$ cat src/rtl/uart_pkg.sv
// Shared types and constants for the UART receive path.
// UART_RX_PARITY_EN selects the 11-bit (even parity) frame.
package uart_pkg;

  typedef enum logic [2:0] {
    RX_IDLE        = 3'd0,
    RX_START_CHECK = 3'd1,
    RX_DATA_BITS   = 3'd2,
    RX_PARITY_BIT  = 3'd3,
    RX_STOP_BIT    = 3'd4,
    RX_BREAK_WAIT  = 3'd5
  } rx_state_e;

  localparam logic [3:0] DATA_BITS = 4'd8;

`ifdef UART_RX_PARITY_EN
  localparam logic [3:0] FRAME_BITS = 4'd11;
`else
  localparam logic [3:0] FRAME_BITS = 4'd10;
`endif

endpackage

$ cat src/rtl/uart_rx_sync.sv
// Two-flop synchronizer for the RX pin plus falling-edge detect on the
// synchronized line. All flops reset to the idle-high level.
module uart_rx_sync
  import uart_pkg::*;
(
  input  logic uart_clock,
  input  logic uart_reset,
  input  logic rx_in,
  output logic rx_sync,
  output logic rx_fall
);

  logic sync1_q, sync1_d;
  logic sync2_q, sync2_d;
  logic prev_q,  prev_d;

  // Next-state for the synchronizer chain and edge history.
  always_comb begin
    sync1_d = rx_in;
    sync2_d = sync1_q;
    prev_d  = sync2_q;
  end

  // Synchronizer and history flops.
  always_ff @(posedge uart_clock or negedge uart_reset) begin
    if (!uart_reset) begin
      sync1_q <= 1'b1;
      sync2_q <= 1'b1;
      prev_q  <= 1'b1;
    end else begin
      sync1_q <= sync1_d;
      sync2_q <= sync2_d;
      prev_q  <= prev_d;
    end
  end

  assign rx_sync = sync2_q;
  assign rx_fall = prev_q & ~sync2_q;

endmodule

$ cat src/rtl/uart_rx.sv
// UART receiver: 8 data bits LSB first, one stop bit, mid-bit sampling.
// Define UART_RX_PARITY_EN to add an even parity bit after the data bits.
module uart_rx
  import uart_pkg::*;
#(
  parameter logic [23:0] baud_rate  = 24'd4000000,
  parameter logic [27:0] clock_freq = 28'd50000000
) (
  input  logic       uart_clock,
  input  logic       uart_reset,
  input  logic       uart_rx_in,
  output logic [7:0] uart_d_out,
  output logic       uart_rx_valid,
  output logic       uart_frame_err,
  output logic       uart_parity_err,
  output logic       uart_rx_busy
);

  localparam logic [23:0] BIT_CYCLES  = 24'(clock_freq / 28'(baud_rate) + 28'd1);
  localparam logic [23:0] HALF_CYCLES = BIT_CYCLES / 24'd2;

  logic rx_s;
  logic rx_fall_s;

  rx_state_e   state_q,     state_d;
  logic [23:0] clk_count_q, clk_count_d;
  logic [3:0]  bit_count_q, bit_count_d;
  logic [7:0]  shift_q,     shift_d;
  logic [7:0]  d_out_q,     d_out_d;
  logic        valid_q,     valid_d;
  logic        frame_err_q, frame_err_d;
  logic        busy_q,      busy_d;
`ifdef UART_RX_PARITY_EN
  logic        parity_bad_q, parity_bad_d;
  logic        parity_err_q, parity_err_d;
`endif

  uart_rx_sync u_sync (
    .uart_clock (uart_clock),
    .uart_reset (uart_reset),
    .rx_in      (uart_rx_in),
    .rx_sync    (rx_s),
    .rx_fall    (rx_fall_s)
  );

  // Receive state machine: next state, counters and output strobes.
  always_comb begin
    state_d     = state_q;
    clk_count_d = clk_count_q;
    bit_count_d = bit_count_q;
    shift_d     = shift_q;
    d_out_d     = d_out_q;
    valid_d     = 1'b0;
    frame_err_d = 1'b0;
`ifdef UART_RX_PARITY_EN
    parity_bad_d = parity_bad_q;
    parity_err_d = 1'b0;
`endif
    case (state_q)
      RX_IDLE: begin
        if (rx_fall_s) begin
          clk_count_d = 24'd0;
          state_d     = RX_START_CHECK;
        end else begin
          clk_count_d = clk_count_q;
        end
      end
      RX_START_CHECK: begin
        if (clk_count_q == HALF_CYCLES - 24'd1) begin
          clk_count_d = 24'd0;
          state_d     = rx_s ? RX_IDLE : RX_DATA_BITS;
        end else begin
          clk_count_d = clk_count_q + 24'd1;
        end
      end
      RX_DATA_BITS: begin
        if (clk_count_q == BIT_CYCLES - 24'd1) begin
          clk_count_d = 24'd0;
          shift_d     = {rx_s, shift_q[7:1]};
          bit_count_d = bit_count_q + 4'd1;
          if (bit_count_q == DATA_BITS - 4'd1) begin
`ifdef UART_RX_PARITY_EN
            state_d = RX_PARITY_BIT;
`else
            state_d = RX_STOP_BIT;
`endif
          end else begin
            state_d = RX_DATA_BITS;
          end
        end else begin
          clk_count_d = clk_count_q + 24'd1;
        end
      end
`ifdef UART_RX_PARITY_EN
      RX_PARITY_BIT: begin
        if (clk_count_q == BIT_CYCLES - 24'd1) begin
          clk_count_d  = 24'd0;
          parity_bad_d = ^{shift_q, rx_s};
          state_d      = RX_STOP_BIT;
        end else begin
          clk_count_d = clk_count_q + 24'd1;
        end
      end
`endif
      RX_STOP_BIT: begin
        if (clk_count_q == BIT_CYCLES - 24'd1) begin
          clk_count_d = 24'd0;
          if (rx_s) begin
            state_d = RX_IDLE;
`ifdef UART_RX_PARITY_EN
            if (parity_bad_q) begin
              parity_err_d = 1'b1;
            end else begin
              valid_d = 1'b1;
              d_out_d = shift_q;
            end
`else
            valid_d = 1'b1;
            d_out_d = shift_q;
`endif
          end else begin
            // A low stop bit may be a break; wait for the line to recover.
            frame_err_d = 1'b1;
            state_d     = RX_BREAK_WAIT;
          end
        end else begin
          clk_count_d = clk_count_q + 24'd1;
        end
      end
      RX_BREAK_WAIT: begin
        if (rx_s) begin
          state_d = RX_IDLE;
        end else begin
          state_d = RX_BREAK_WAIT;
        end
      end
      default: begin
        state_d     = RX_IDLE;
        clk_count_d = 24'd0;
      end
    endcase
    bit_count_d = (state_d == RX_IDLE) ? 4'd0 : bit_count_d;
    busy_d      = (state_d != RX_IDLE);
  end

  // State, datapath and registered output flops.
  always_ff @(posedge uart_clock or negedge uart_reset) begin
    if (!uart_reset) begin
      state_q     <= RX_IDLE;
      clk_count_q <= 24'd0;
      bit_count_q <= 4'd0;
      shift_q     <= 8'h00;
      d_out_q     <= 8'h00;
      valid_q     <= 1'b0;
      frame_err_q <= 1'b0;
      busy_q      <= 1'b0;
`ifdef UART_RX_PARITY_EN
      parity_bad_q <= 1'b0;
      parity_err_q <= 1'b0;
`endif
    end else begin
      state_q     <= state_d;
      clk_count_q <= clk_count_d;
      bit_count_q <= bit_count_d;
      shift_q     <= shift_d;
      d_out_q     <= d_out_d;
      valid_q     <= valid_d;
      frame_err_q <= frame_err_d;
      busy_q      <= busy_d;
`ifdef UART_RX_PARITY_EN
      parity_bad_q <= parity_bad_d;
      parity_err_q <= parity_err_d;
`endif
    end
  end

  assign uart_d_out     = d_out_q;
  assign uart_rx_valid  = valid_q;
  assign uart_frame_err = frame_err_q;
  assign uart_rx_busy   = busy_q;
`ifdef UART_RX_PARITY_EN
  assign uart_parity_err = parity_err_q;
`else
  assign uart_parity_err = 1'b0;
`endif

endmodule
$ cat config.mk
export PLATFORM = asap7
export DESIGN_NAME = uart_rx
export DESIGN_NICKNAME = d
export VERILOG_FILES = /design/src/rtl/uart_pkg.sv /design/src/rtl/uart_rx_sync.sv /design/src/rtl/uart_rx.sv
export SDC_FILE = /design/constraint.sdc
export NUM_CORES = 1
export LEC_CHECK = 0
export ABC_AREA = 1
export BUFFER_PORTS_ARGS = -buffer_cell BUFx2_ASAP7_75t_R
export CAP_MARGIN = 40
export CORE_MARGIN = 1
export CORE_UTILIZATION = 60
export CORNER = TC
export CTS_CLUSTER_DIAMETER = 25
export DETAILED_ROUTE_END_ITERATION = 7
export PLACE_DENSITY = 0.84
export SLEW_MARGIN = 20
export SYNTH_ARGS = -nofsm -noshare
export SYNTH_HDL_FRONTEND = slang
export SYNTH_HIERARCHICAL = 1
export SYNTH_MINIMUM_KEEP_SIZE = 0
export SYNTH_SLANG_ARGS = --single-unit
$ cat constraint.sdc
# times in ps, capacitances in fF
create_clock -name uart_clock -period 340 [get_ports uart_clock]
set_clock_uncertainty 5 [all_clocks]
set_input_delay 102 -clock uart_clock [delete_from_list [all_inputs] [get_ports uart_clock]]
set_output_delay 102 -clock uart_clock [all_outputs]
set_load 1 [all_outputs]
### Word level (Yosys, flattened, before mapping)

Index checks and enable logic that the tools add are counted.

* reductions and logical operators: 10
* mux-type cells: 21
* add/subtract/negate cells: 2
* bitwise operators: 3
* equality and inequality tests: 8

Operators by type and width (number)
* case mux 24 bit (4 select lines): 1
* 2-to-1 mux 24 bit: 3
* adder 24 x 1 -> 24 bit, second input constant: 1
* equality test 24 x 3 -> 1 bit, second input constant: 1
* equality test 24 x 4 -> 1 bit, second input constant: 1
* 2-to-1 mux 3 bit: 6
* case mux 3 bit (5 select lines): 1
* 2-to-1 mux 4 bit: 3
* equality test 3 bit, second input constant: 2
* logical NOT 3 bit: 2
* 2-to-1 mux 1 bit: 6
* AND reduction 2 bit: 3
* adder 4 x 1 -> 4 bit, second input constant: 1
* equality test 4 x 3 -> 1 bit, second input constant: 1
* nonzero test 2 bit: 2
* equality test 3 x 1 -> 1 bit, second input constant: 1
* equality test 3 x 2 -> 1 bit, second input constant: 1
* AND reduction 3 bit: 1
* nonzero test 3 bit: 1
* 2-to-1 mux 2 bit: 1
* inequality test 2 bit, second input constant: 1
* inverter 1 bit: 2
* OR reduction 2 bit: 1
* AND 1 bit: 1

* word-level logic and storage cells: 55
* bits in registers: 53
* output and inout port bits: 12
* bits of input ports: 3

### Logic depth before layout (Yosys ltp)

Gate-level depths: netlist (run 1).

* depth after elaboration: 7
* gate-level depth with buffers: 11
* mapped depth without buffers: 10

### Hierarchy

The synthesis (run 1) kept the hierarchy.

By module, submodules not included
* uart_rx: cells each 295, area an instance 41.495 µm², instances 1, seq. area each 18.954 µm²
* uart_rx_sync: cells each 7, area an instance 1.458 µm², instances 1, seq. area each 1.137 µm²

### Worst setup path after synthesis (run 1)

Ideal clock, no wire load.

* path type: register to register
* start: register clk_count_q[20]
* end: register clk_count_q[5]
* library setup time: 20.7 ps
* buffers on the path: 1
* clock period less this slack: 292.8 ps
* arrival time: 267.1 ps
* stages on the path, launching flop included: 10
* setup slack: 47.2 ps
* data required time: 314.3 ps
* path through: DFFASRHQNx1 > NAND2x1 > NOR2x1 > NAND2x1 > NOR2x2 > NAND2x2 > NAND2x2 > NAND3x2 > BUFx6f > AND3x1

* longest elaborated chain between the ends: 3
* elaborated cells on any way between the ends: 5
* those cells by class: 2 x eq/ne; 3 x mux

RTL lines
* from (decl): line uart_rx.sv:26 `logic [23:0] clk_count_q, clk_count_d;`
* from (signal assigned): line uart_rx.sv:163 `clk_count_q <= clk_count_d;`
* equality test 24 x 3 -> 1 bit or equality test 24 x 4 -> 1 bit (tied branches): line uart_rx.sv:69, uart_rx.sv:77, uart_rx.sv:106
* 2-to-1 mux 24 bit, on equally long branches: line uart_rx.sv:69, uart_rx.sv:77, uart_rx.sv:106
* case mux 24 bit (4 select lines) (*): line uart_rx.sv:59 `case (state_q)`

Mark *: on every way between the ends. The rest lies on a longest branch, timed or not.
A chain may end at the register's enable or synchronous reset.

### Worst setup path in the final report (run 1)

* start: register state_q[0]
* end: register clk_count_q[10]

* longest elaborated chain between the ends: 3
* elaborated cells on any way between the ends: 10
* those cells by class: 5 x eq/ne; 1 x mux; 1 x bitwise; 3 x reduce/logical

RTL lines
* from (decl): line uart_rx.sv:25 `rx_state_e state_q, state_d;`
* from (signal assigned): line uart_rx.sv:162 `state_q <= state_d;`
* equality test 3 bit (tied with other cells): line uart_rx.sv:59
* OR reduction 2 bit (no source line) (tied with other cells)
* case mux 24 bit (4 select lines) or AND reduction 2 bit (tied branches)

Parallel ways exist; a longest one is shown, timed or not.

==> impl_summary.txt, run 1 <==
----------------------------------------------------
[Synth]
  Area of the mapped netlist ... 42.95 um2
  Fraction of post-synthesis cell area in the top cell type by area ... 46.78%
  Syn Inst Count ... 302
  Largest cells by area after synthesis ... DFFASRHQNx1 (47%), NAND2x1 (8.1%), NOR2x1 (8.1%)
  Yosys top cell by area ... DFFASRHQNx1
  Average cell area after synthesis ... 0.1422 um2
  Number of storage elements in the synthesis netlist ... 53
  Cell variety after synth ... 33
  Part of the Yosys area used for sequential elements ... 46.78%
  Warnings, synthesis ... 33

[Power and ir drop]
  Switching part of the total ... 46.74%
  Static Leak ... 33.30 nW
  PD cells ... 7400 mW/mm2
  Tot Pwr ... 358.4 uW
  Internal power component ... 190.9 uW
  Portion of total power attributed to sequential cells ... 38.9%
  Max IR drop VDD ... 3.047 mV
  Psw ... 167.5 uW
  Share of total power in combinational logic ... 38.9%
  Clk network pwr share ... 22.2%

[Cells and area]
  Final Instance Count excl. Fillers ... 437
  Area growth from synthesis to layout ... 12.76%
  Count of antenna diodes in the layout ... 0
  Fraction of layout cells with a size suffix above 1 ... 18.13%
  Final layout net count ... 377

[Critical path]
  Required time worst endpoint ... 377 ps
  Cell-by-cell trace of the critical path ... INVx1 -> AND3x1 -> AOI21x1 -> BUFx3 -> INVx2 -> OR3x1 -> NAND2x1 -> AND3x1
  Critical path buffers and inverters ... 3
  Classification of the worst setup path ... reg -> reg
  Cell family contributing the most delay on the critical path ... simple AND/OR/NAND/NOR gates
  Critical R2R Capture ... clk_count_q[10]$_DFFE_PN0P_
  Crit Reg-Reg Startpoint ... state_q[0]$_DFF_PN0_
  Worst reg2reg path depth ... 8
  Launching element type of the critical path ... flop
  Kind of end point of the critical path ... flop
  Worst EP arrival ... 358 ps
  Worst Path Max Fanout ... 7
  Biggest cell delay along the critical path ... 78 ps
  Worst-path cell with the longest stage delay ... DFFASRHQNx1
  Reg2reg setup slack ... 18 ps
  Most numerous cell on the critical path ... AND3x1

[GRT]
  Pin count of the biggest net entering global routing ... 29
  Global-route wire length before repair ... 1062 um
  Number of global-route vias before repair ... 2442
  GRT Util Overall ... 7.193%
  Gr ovfl total ... 0

[Placed design]
  Number of placed instances with taps included ... 429
  Sum of net half-perimeters after detailed placement ... 459.7 um
  Final weighted congestion in routability-driven placement ... 0.5324
  Input/output buffers ... 13

[STA]
  Max-slew violation total from the final report ... 0
  Shortest period the worst path allows ... 321.6 ps
  Setup repair after global routing missed its margin ... false
  Total Negative Setup Slacks ... 0 ps
  Max Freq ... 3109 MHz
  Crit share post-route ... 94.60%
  Normalized max-slew margin ... 56.74%
  Transition time at the pin with the least slew margin ... 138.4 ps
  Final Hold Violating Endpoints ... 0
  # setup viols final ... 0

[Detailed routing]
  Routed length on M4 ... 34 um
  Average wire per standard cell ... 1.332 um
  Sum of routed wire segments on M2 ... 223 um
  Vias after detailed routing ... 2513
  Post-detailed-route count of antenna-violating nets ... 0
  DRC viols ... 0
  Initial DRC count ... 77
  Total length of routed wires ... 582 um
  DRT Pass-1 Iters ... 4
  M3 wirelength from detailed routing ... 313 um
  Vias per std cell ... 5.751

[Floorplan]
  Initial core utilization ... 60.92%
  Number of placed I/O pins ... 15
  Count of standard-cell rows ... 31
  Die area ... 109.4 um2
  CORE AREA ... 70.51 um2
  Overall die width ... 10.46 um
  Y dimension of the die ... 10.46 um

[Clocking]
  Insertion delay of the later-clocked pin in the worst-skew pair ... 59 ps
  Clock tree from TritonCTS ... done
  # resized after CTS ... 0
  Total clock buffers created by CTS ... 5
  CTS Sinks ... 53
  Worst-path clk slew ... 48 ps
  Maximum clock insertion buffer count ... 2
  Count of hold buffers inserted by post-cts repair ... 0
  # Post-CTS Setup Buffers ... 0
  Buffer cell driving the clock tree root ... BUFx2
  CTS H-tree lvls ... 2

[Min path]
  Worst Hold Class ... in -> reg
  Hold-critical path depth ... 1
  End of the worst hold path ... u_sync/sync1_q$_DFF_PN1_
  Start point of the worst hold path ... uart_rx_in

[Run status]
  Result of the run ... complete, no violations

[Job]
  Max Cap Violations ... 0

----------------------------------------------------
## per-layer routing
layer  global-route usage (%)  vias up  share of wire, %
M1                          -     1023                 -
M2                      15.32     1403                38
M3                      16.02       76                54
M4                      1.947       11               5.8
M5                      1.491        0               1.7
M6                          0        0                 0
M7                          0        -                 0
## power groups by stage
stage	Combinational, mW	Clock (mW)	Sequential (mW)
final	0.140	0.0795	0.139
after global routing	0.148	0.0873	0.140
after CTS	0.140	0.0822	0.139
after detailed placement	0.139	0	0.144
after global placement	0.137	0	0.144
after floorplan	0.128	0	0.142
## kinds of logic (layout without fill, tap and decap cells)
kind of cell | count (synthesis) | count (layout) | share of synthesized area [%]
other | 3 | 54 | 0.3055
buffers and inverters | 57 | 79 | 7.264
DFF | 53 | 53 | 46.78
AOI/OAI and AO/OA | 45 | 45 | 11.34
and+or+nand+nor | 140 | 140 | 32.82
xor gates and xnor gates | 4 | 4 | 1.494
## how the worst max path moves through the flow
stage	start	to	slack (ps)	cells past startpoint
final	state_q[0]$_DFF_PN0_	clk_count_q[10]$_DFFE_PN0P_	18	8
after global routing	state_q[0]$_DFF_PN0_	clk_count_q[5]$_DFFE_PN0P_	4	8
after CTS	clk_count_q[12]$_DFFE_PN0P_	shift_q[7]$_DFFE_PN0P_	21	9
after detailed placement	clk_count_q[12]$_DFFE_PN0P_	shift_q[7]$_DFFE_PN0P_	28	9
after global placement	state_q[0]$_DFF_PN0_	clk_count_q[10]$_DFFE_PN0P_	27	8
after floorplan	clk_count_q[20]$_DFFE_PN0P_	clk_count_q[5]$_DFFE_PN0P_	47	9
## Yosys cell counts (all sizes together)
cell type  count
NOR3           3
AOI21         10
OR3            4
AO21          18
AND4           3
AND3          20
OR4            1
TIEHI          2
NAND2         46
NOR2          46
TIELO          1
XOR2           2
BUF            7
AOI211         3
OA21           3
INV           50
OAI21         11
XNOR2          2
DFFASRHQN     53
NAND3          6
AND2          11
## per-stage QoR
| step | area (um2) | setup WS (ps) | hold WS (ps) | util, % |
|---|---|---|---|---|
| final | 48.43 | 18.37 | 29.70 | 68.69 |
| after global routing | 48.43 | 4.365 | 24.73 | 68.69 |
| after CTS | 48.43 | 20.83 | 27.65 | 68.69 |
| after detailed placement | 47.81 | 27.57 | 42.77 | 67.80 |
| after floorplan | 45.18 | 47.24 | 41.63 | - |
| after global placement | 47.81 | 27.48 | 41.76 | 67.80 |
## sequential cells by signal, indices dropped and copies added (netlist names)
signal          count
uart_rx_valid       1
uart_rx_busy        1
bit_count_q         4
clk_count_q        24
u_sync/rx_sync      1
u_sync/prev_q       1
shift_q             8
uart_d_out          8
state_q             3
u_sync/sync1_q      1
uart_frame_err      1
## layout by cell type (no fill, tap or decap), types with 8 or more instances in the layout
| cell type | synthesis | routed |
|---|---|---|
| AND2x2 | 10 | 10 |
| AND3x1 | 18 | 18 |
| AO21x1 | 17 | 17 |
| AOI21x1 | 10 | 10 |
| BUFx2 | 1 | 18 |
| BUFx3 | 2 | 8 |
| DFFASRHQNx1 | 53 | 53 |
| INVx1 | 46 | 46 |
| NAND2x1 | 40 | 40 |
| NOR2x1 | 40 | 40 |
| OAI21x1 | 11 | 11 |
| TIEHIx1 | 2 | 53 |
## final cells by class
type	instances	area, um2
clock buffers	5	0.3645
flip-flops and latches	53	20.09
clock inverters	3	0.2624
fillers	368	22.07
well taps	62	1.808
inverters	50	2.289
repair buffers	21	1.648
tie cells	54	2.362
multi-input cells	189	19.61
Power figures use the tool's default switching activity.
==> inputs of run 2 (changes only) <==
--- a/config.mk
+++ b/config.mk
@@ -13,7 +13,7 @@
 export CORNER = TC
 export CTS_CLUSTER_DIAMETER = 25
 export DETAILED_ROUTE_END_ITERATION = 7
-export PLACE_DENSITY = 0.84
+export PLACE_DENSITY = 0.8
 export SLEW_MARGIN = 20
 export SYNTH_ARGS = -nofsm -noshare
 export SYNTH_HDL_FRONTEND = slang
==> impl_summary.txt, run 2 (same netlist as run 1, synthesis figures left out) <==
----------------------------------------------------
[Run status]
  Result of the run ... complete, no violations

[Job]
  Max Cap Violations ... 0

[Detailed routing]
  Average wire per standard cell ... 1.346 um
  DRT Pass-1 Iters ... 5
  DRC viols ... 0
  Vias after detailed routing ... 2547
  Vias per std cell ... 5.828
  Post-detailed-route count of antenna-violating nets ... 0
  Initial DRC count ... 59
  Total length of routed wires ... 588 um

[Clocking]
  Insertion delay of the later-clocked pin in the worst-skew pair ... 61 ps
  Count of hold buffers inserted by post-cts repair ... 0
  CTS H-tree lvls ... 2
  Total clock buffers created by CTS ... 5
  # resized after CTS ... 0
  CTS Sinks ... 53
  Worst-path clk slew ... 53 ps
  # Post-CTS Setup Buffers ... 0
  Maximum clock insertion buffer count ... 2
  Clock tree from TritonCTS ... done
  Buffer cell driving the clock tree root ... BUFx2

[Cells and area]
  Fill count ... 393
  Final layout net count ... 377
  Register with the highest flop count ... clk_count_q
  Final Instance Count excl. Fillers ... 437
  Commonest non-fill, non-tap cells in the layout ... DFFASRHQNx1 (53), TIEHIx1 (53), INVx1 (46), NOR2x1 (40), NAND2x1 (40)
  Fraction of layout cells with a size suffix above 1 ... 18.13%
  Number of flip-flops under the largest register name ... 24
  Final Util ... 68.86%
  Final non-filler cell area ... 48.55 um2
  Area growth from synthesis to layout ... 13.03%
  Count of antenna diodes in the layout ... 0

[Critical path]
  Setup crit start ... clk_count_q[12]$_DFFE_PN0P_
  Worst EP arrival ... 360 ps
  Crit Reg-Reg Startpoint ... clk_count_q[12]$_DFFE_PN0P_
  Kind of end point of the critical path ... flop
  Critical R2R Capture ... shift_q[0]$_DFFE_PN0P_
  End of the critical path ... shift_q[0]$_DFFE_PN0P_
  Worst Path Max Fanout ... 16
  Classification of the worst setup path ... reg -> reg
  Required time worst endpoint ... 381 ps
  Launching element type of the critical path ... flop
  Reg2reg setup slack ... 21 ps
  Worst reg2reg path depth ... 9

[GRT]
  Global-route wire length before repair ... 1057 um
  Pin count of the biggest net entering global routing ... 35
  Gr ovfl total ... 0
  GRT Util Overall ... 7.216%
  Number of global-route vias before repair ... 2439

[STA]
  Max Freq ... 3138 MHz
  Final Hold Violating Endpoints ... 0
  Transition time at the pin with the least slew margin ... 152.3 ps
  Setup repair after global routing missed its margin ... false
  Normalized max-slew margin ... 52.42%
  Crit share post-route ... 93.74%
  Slack of the critical path ... 21.29 ps
  Max-slew violation total from the final report ... 0
  Total Negative Setup Slacks ... 0 ps
  # setup viols final ... 0
  Post-Route Hold Slack ... 27.05 ps
  Shortest period the worst path allows ... 318.7 ps

[Floorplan]
  Initial core utilization ... 60.92%
  Die area ... 109.4 um2
  CORE AREA ... 70.51 um2
  Overall die width ... 10.46 um
  Y dimension of the die ... 10.46 um
  Number of placed I/O pins ... 15
  Count of standard-cell rows ... 31

[Placed design]
  Setup slack at placement ... 28.56 ps
  Placed cell area ... 47.87 um2
  Sum of net half-perimeters after detailed placement ... 448.8 um
  Input/output buffers ... 13
  Number of placed instances with taps included ... 429
  Final weighted congestion in routability-driven placement ... 0.5302

[Power and ir drop]
  Static Leak ... 33.52 nW
  Tot Pwr ... 365.6 uW
  PD cells ... 7530 mW/mm2
  Max IR drop VDD ... 2.588 mV

[Min path]
  Hold-critical path depth ... 1
  Worst Hold Class ... in -> reg

----------------------------------------------------
## run 2: cell count changes in the layout (fill, tap and decap cells not counted)
cell    change
BUFx3       -1
BUFx6f      +1
INVx3       -1
INVx4       -1
INVx5       +1
INVx6       +1
## run 2: critical path: stages, from the launching register on
cell,delay (ps)
DFFASRHQNx1,83
NAND2x1,23
NOR2x1,15
NAND2x1,21
NOR2x2,22
NAND2x2,22
NOR2x1,30
BUFx3,43
NOR2x1,16
AO21x1,18
## run 2: cell type report
type                            count  area [um2]  area share, %
Sequential cell                    53       20.09          41.38
Multi-Input combinational cell    189       19.61          40.39
Tie cell                           54       2.362          4.865
Inverter                           50       2.289          4.715
Tap cell                           62       1.808          3.724
Timing Repair Buffer               21       1.706          3.514
Clock buffer                        5      0.3645         0.7508
Clock inverter                      3      0.3208         0.6607
## run 2: worst min path at each step
| stage | start | to | slack, ps |
|---|---|---|---|
| floorplan | u_sync/sync1_q$_DFF_PN1_ | u_sync/rx_sync$_DFF_PN1_ | 42 |
| CTS | uart_rx_in | u_sync/sync1_q$_DFF_PN1_ | 25 |
| global route | uart_rx_in | u_sync/sync1_q$_DFF_PN1_ | 22 |
| detailed placement | u_sync/sync1_q$_DFF_PN1_ | u_sync/rx_sync$_DFF_PN1_ | 43 |
| finish | uart_rx_in | u_sync/sync1_q$_DFF_PN1_ | 27 |
| global placement | u_sync/sync1_q$_DFF_PN1_ | u_sync/rx_sync$_DFF_PN1_ | 42 |
## run 2: per-layer routing
metal / wire length [um] / GRT usage (%) / share of wire (%)
M3: 309 / 15.20 / 53
M4: 41 / 2.021 / 7.0
M7: 0 / 0 / 0
M2: 228 / 16.29 / 39
M5: 8 / 1.568 / 1.4
M6: 0 / 0 / 0
## run 2: power by group
group / internal, mW / switching (mW)
registers: 0.126 / 0.0136
logic: 0.0472 / 0.0930
clock network: 0.0215 / 0.0647
==> inputs of run 3 (changes only) <==
--- a/config.mk
+++ b/config.mk
@@ -5,7 +5,6 @@
 export SDC_FILE = /design/constraint.sdc
 export NUM_CORES = 1
 export LEC_CHECK = 0
-export ABC_AREA = 1
 export BUFFER_PORTS_ARGS = -buffer_cell BUFx2_ASAP7_75t_R
 export CAP_MARGIN = 40
 export CORE_MARGIN = 1
@@ -14,6 +13,7 @@
 export CTS_CLUSTER_DIAMETER = 25
 export DETAILED_ROUTE_END_ITERATION = 7
 export PLACE_DENSITY = 0.8
+export SKIP_CTS_REPAIR_TIMING = 1
 export SLEW_MARGIN = 20
 export SYNTH_ARGS = -nofsm -noshare
 export SYNTH_HDL_FRONTEND = slang
==> impl_summary.txt, run 3 <==
----------------------------------------------------
[Run status]
  Result of the run ... complete, no violations

[Power and ir drop]
  PD cells ... 7687 mW/mm2
  Static Leak ... 36.97 nW
  Tot Pwr ... 359.9 uW
  Max IR drop VDD ... 2.646 mV

[Critical path]
  Worst EP arrival ... 369 ps
  Critical path buffers and inverters ... 1
  Cell-by-cell trace of the critical path ... OR2x2 -> OR3x1 -> AO21x1 -> BUFx3 -> OR4x1 -> NAND2x1 -> AND3x1
  Reg2reg setup slack ... 8 ps
  Setup crit start ... clk_count_q[1]$_DFFE_PN0P_
  Critical R2R Capture ... clk_count_q[11]$_DFFE_PN0P_
  Required time worst endpoint ... 377 ps
  Stages on worst setup path ... 7
  Cell family contributing the most delay on the critical path ... simple AND/OR/NAND/NOR gates
  Worst Path Max Fanout ... 8
  Classification of the worst setup path ... reg -> reg
  Launching element type of the critical path ... flop
  Crit Reg-Reg Startpoint ... clk_count_q[1]$_DFFE_PN0P_
  Worst reg2reg path depth ... 7
  Biggest cell delay along the critical path ... 78 ps
  Kind of end point of the critical path ... flop
  End of the critical path ... clk_count_q[11]$_DFFE_PN0P_
  Worst-path cell with the longest stage delay ... DFFASRHQNx1

[Synth]
  Cell variety after synth ... 32
  Warnings, synthesis ... 33
  Number of storage elements in the synthesis netlist ... 53
  Yosys top cell by area ... DFFASRHQNx1
  Part of the Yosys area used for sequential elements ... 50.55%
  Fraction of post-synthesis cell area in the top cell type by area ... 50.55%
  Largest cells by area after synthesis ... DFFASRHQNx1 (51%), AND3x1 (6.8%), NAND2x1 (5.7%)
  Area of the mapped netlist ... 39.75 um2
  Average cell area after synthesis ... 0.1489 um2
  Syn Inst Count ... 267
  Asr flop ratio synth ... 100.0%
  Cell with the most instances after synthesis ... DFFASRHQNx1
  Top_reg_cell synth ... DFFASRHQNx1
  Post-synth top cells ... DFFASRHQNx1 (53), AND3x1 (31), NAND2x1 (26)

[GRT]
  GRT Util Overall ... 8.263%
  Number of global-route vias before repair ... 2456
  Pin count of the biggest net entering global routing ... 38
  Gr ovfl total ... 0
  Global-route wire length before repair ... 1103 um

[Floorplan]
  CORE AREA ... 63.42 um2
  Overall die width ... 10.14 um
  Number of placed I/O pins ... 15
  Die area ... 102.8 um2
  Initial core utilization ... 62.67%
  Y dimension of the die ... 10.14 um
  Count of standard-cell rows ... 29

[STA]
  Transition time at the pin with the least slew margin ... 82.37 ps
  Total Negative Setup Slacks ... 0 ps
  Slack of the critical path ... 8.495 ps
  Normalized max-slew margin ... 74.26%
  Crit share post-route ... 97.50%
  # setup viols final ... 0
  Max-slew violation total from the final report ... 0
  Max Freq ... 3017 MHz
  Post-Route Hold Slack ... 28.72 ps
  Setup repair after global routing missed its margin ... false
  Shortest period the worst path allows ... 331.5 ps
  Final Hold Violating Endpoints ... 0

[Cells and area]
  Area growth from synthesis to layout ... 17.79%
  Commonest non-fill, non-tap cells in the layout ... DFFASRHQNx1 (53), TIEHIx1 (53), AND3x1 (31), BUFx3 (27), NAND2x1 (26)
  Number of flip-flops under the largest register name ... 24
  Fraction of layout cells with a size suffix above 1 ... 25.42%
  Count of antenna diodes in the layout ... 0
  Register with the highest flop count ... clk_count_q
  Final layout net count ... 356
  Final Util ... 73.82%

[Detailed routing]
  Routed length on M4 ... 54 um
  Sum of routed wire segments on M2 ... 240 um
  Average wire per standard cell ... 1.556 um
  DRT Pass-1 Iters ... 4
  Initial DRC count ... 76
  M3 wirelength from detailed routing ... 337 um
  Vias after detailed routing ... 2707
  DRC viols ... 0
  Vias per std cell ... 6.570
  Total length of routed wires ... 641 um
  Post-detailed-route count of antenna-violating nets ... 0

[Clocking]
  Worst-path clk slew ... 48 ps
  Insertion delay of the later-clocked pin in the worst-skew pair ... 60 ps
  CTS Sinks ... 53
  Clock tree from TritonCTS ... done
  CTS H-tree lvls ... 2
  Buffer cell driving the clock tree root ... BUFx2
  Total clock buffers created by CTS ... 5
  Maximum clock insertion buffer count ... 2

[Placed design]
  Setup slack at placement ... 11.88 ps
  Sum of net half-perimeters after detailed placement ... 481.4 um
  Input/output buffers ... 13
  Final weighted congestion in routability-driven placement ... 0.5298

[Job]
  Max Cap Violations ... 0

[Min path]
  Worst Hold Class ... in -> reg

----------------------------------------------------
## run 3: changes by cell type in the layout (fill, tap and decap cells not counted), sizes merged, moves of 7 or more
cell / before / now
AND4: 3 / 10
AO21: 18 / 10
NOR2: 46 / 7
OR3: 4 / 15
BUF: 26 / 47
OR2: 0 / 10
OA21: 3 / 10
INV: 53 / 26
NAND2: 46 / 26
AND3: 20 / 32
## run 3: layout make-up
cell class | instances | area (um2)
fill | 314 | 16.61
inverter | 23 | 1.050
multi-input combinational | 174 | 17.39
tap | 58 | 1.691
timing repair buffer | 42 | 3.601
clock buffer | 5 | 0.3645
clock inverter | 3 | 0.2624
sequential | 53 | 20.09
tie | 54 | 2.362
## run 3: power breakdown
part / internal [mW] / leakage [nW] / total, mW / switching, mW
clock network: 0.0197 / 0.648 / 0.0807 / 0.0610
registers: 0.130 / 7.78 / 0.142 / 0.0120
logic: 0.0589 / 28.5 / 0.138 / 0.0787
## run 3: stage by stage
stage / cells / area [um2]
3_3_place_gp: 403 / 46.10
3_5_place_dp: 403 / 46.10
4_1_cts: 411 / 46.73
2_1_floorplan: 318 / 41.98
5_1_grt: 412 / 46.82
6_report: 412 / 46.82
## run 3: metal layers
layer	global-route usage, %	up-vias	share of wire [%]
M1	-	1047	-
M2	18.79	1493	37
M3	17.65	156	53
M4	1.987	11	8.4
M5	1.648	0	1.4
M6	0	0	0
M7	0	-	0
## run 3: how the worst min path moves through the flow
stage / start / to / slack (ps) / cells past startpoint
2_1_floorplan: u_sync/sync1_q$_DFF_PN1_ / u_sync/rx_sync$_DFF_PN1_ / 42 / 1
3_3_place_gp: u_sync/sync1_q$_DFF_PN1_ / u_sync/rx_sync$_DFF_PN1_ / 42 / 1
3_5_place_dp: u_sync/sync1_q$_DFF_PN1_ / u_sync/rx_sync$_DFF_PN1_ / 43 / 1
4_1_cts: uart_rx_in / u_sync/sync1_q$_DFF_PN1_ / 27 / 1
5_1_grt: uart_rx_in / u_sync/sync1_q$_DFF_PN1_ / 24 / 1
6_report: uart_rx_in / u_sync/sync1_q$_DFF_PN1_ / 29 / 1
## run 3: cell families (layout without fill, tap and decap cells)
family	count (synthesis)	in the layout	share of synthesized area, %
buffers and inverters	37	73	5.356
AOI/OAI and AO/OA	48	48	13.65
other	3	54	0.3302
and+or+nand+nor	122	122	28.50
xor gates and xnor gates	4	4	1.614
DFF	53	53	50.55
## run 3: worst register-to-register path, stage by stage, from the launching register on
cell and delay [ps]:
DFFASRHQNx1 78, OR2x2 31, OR3x1 34, AO21x1 41, BUFx3 38, OR4x1 48, NAND2x1 14, AND3x1 27
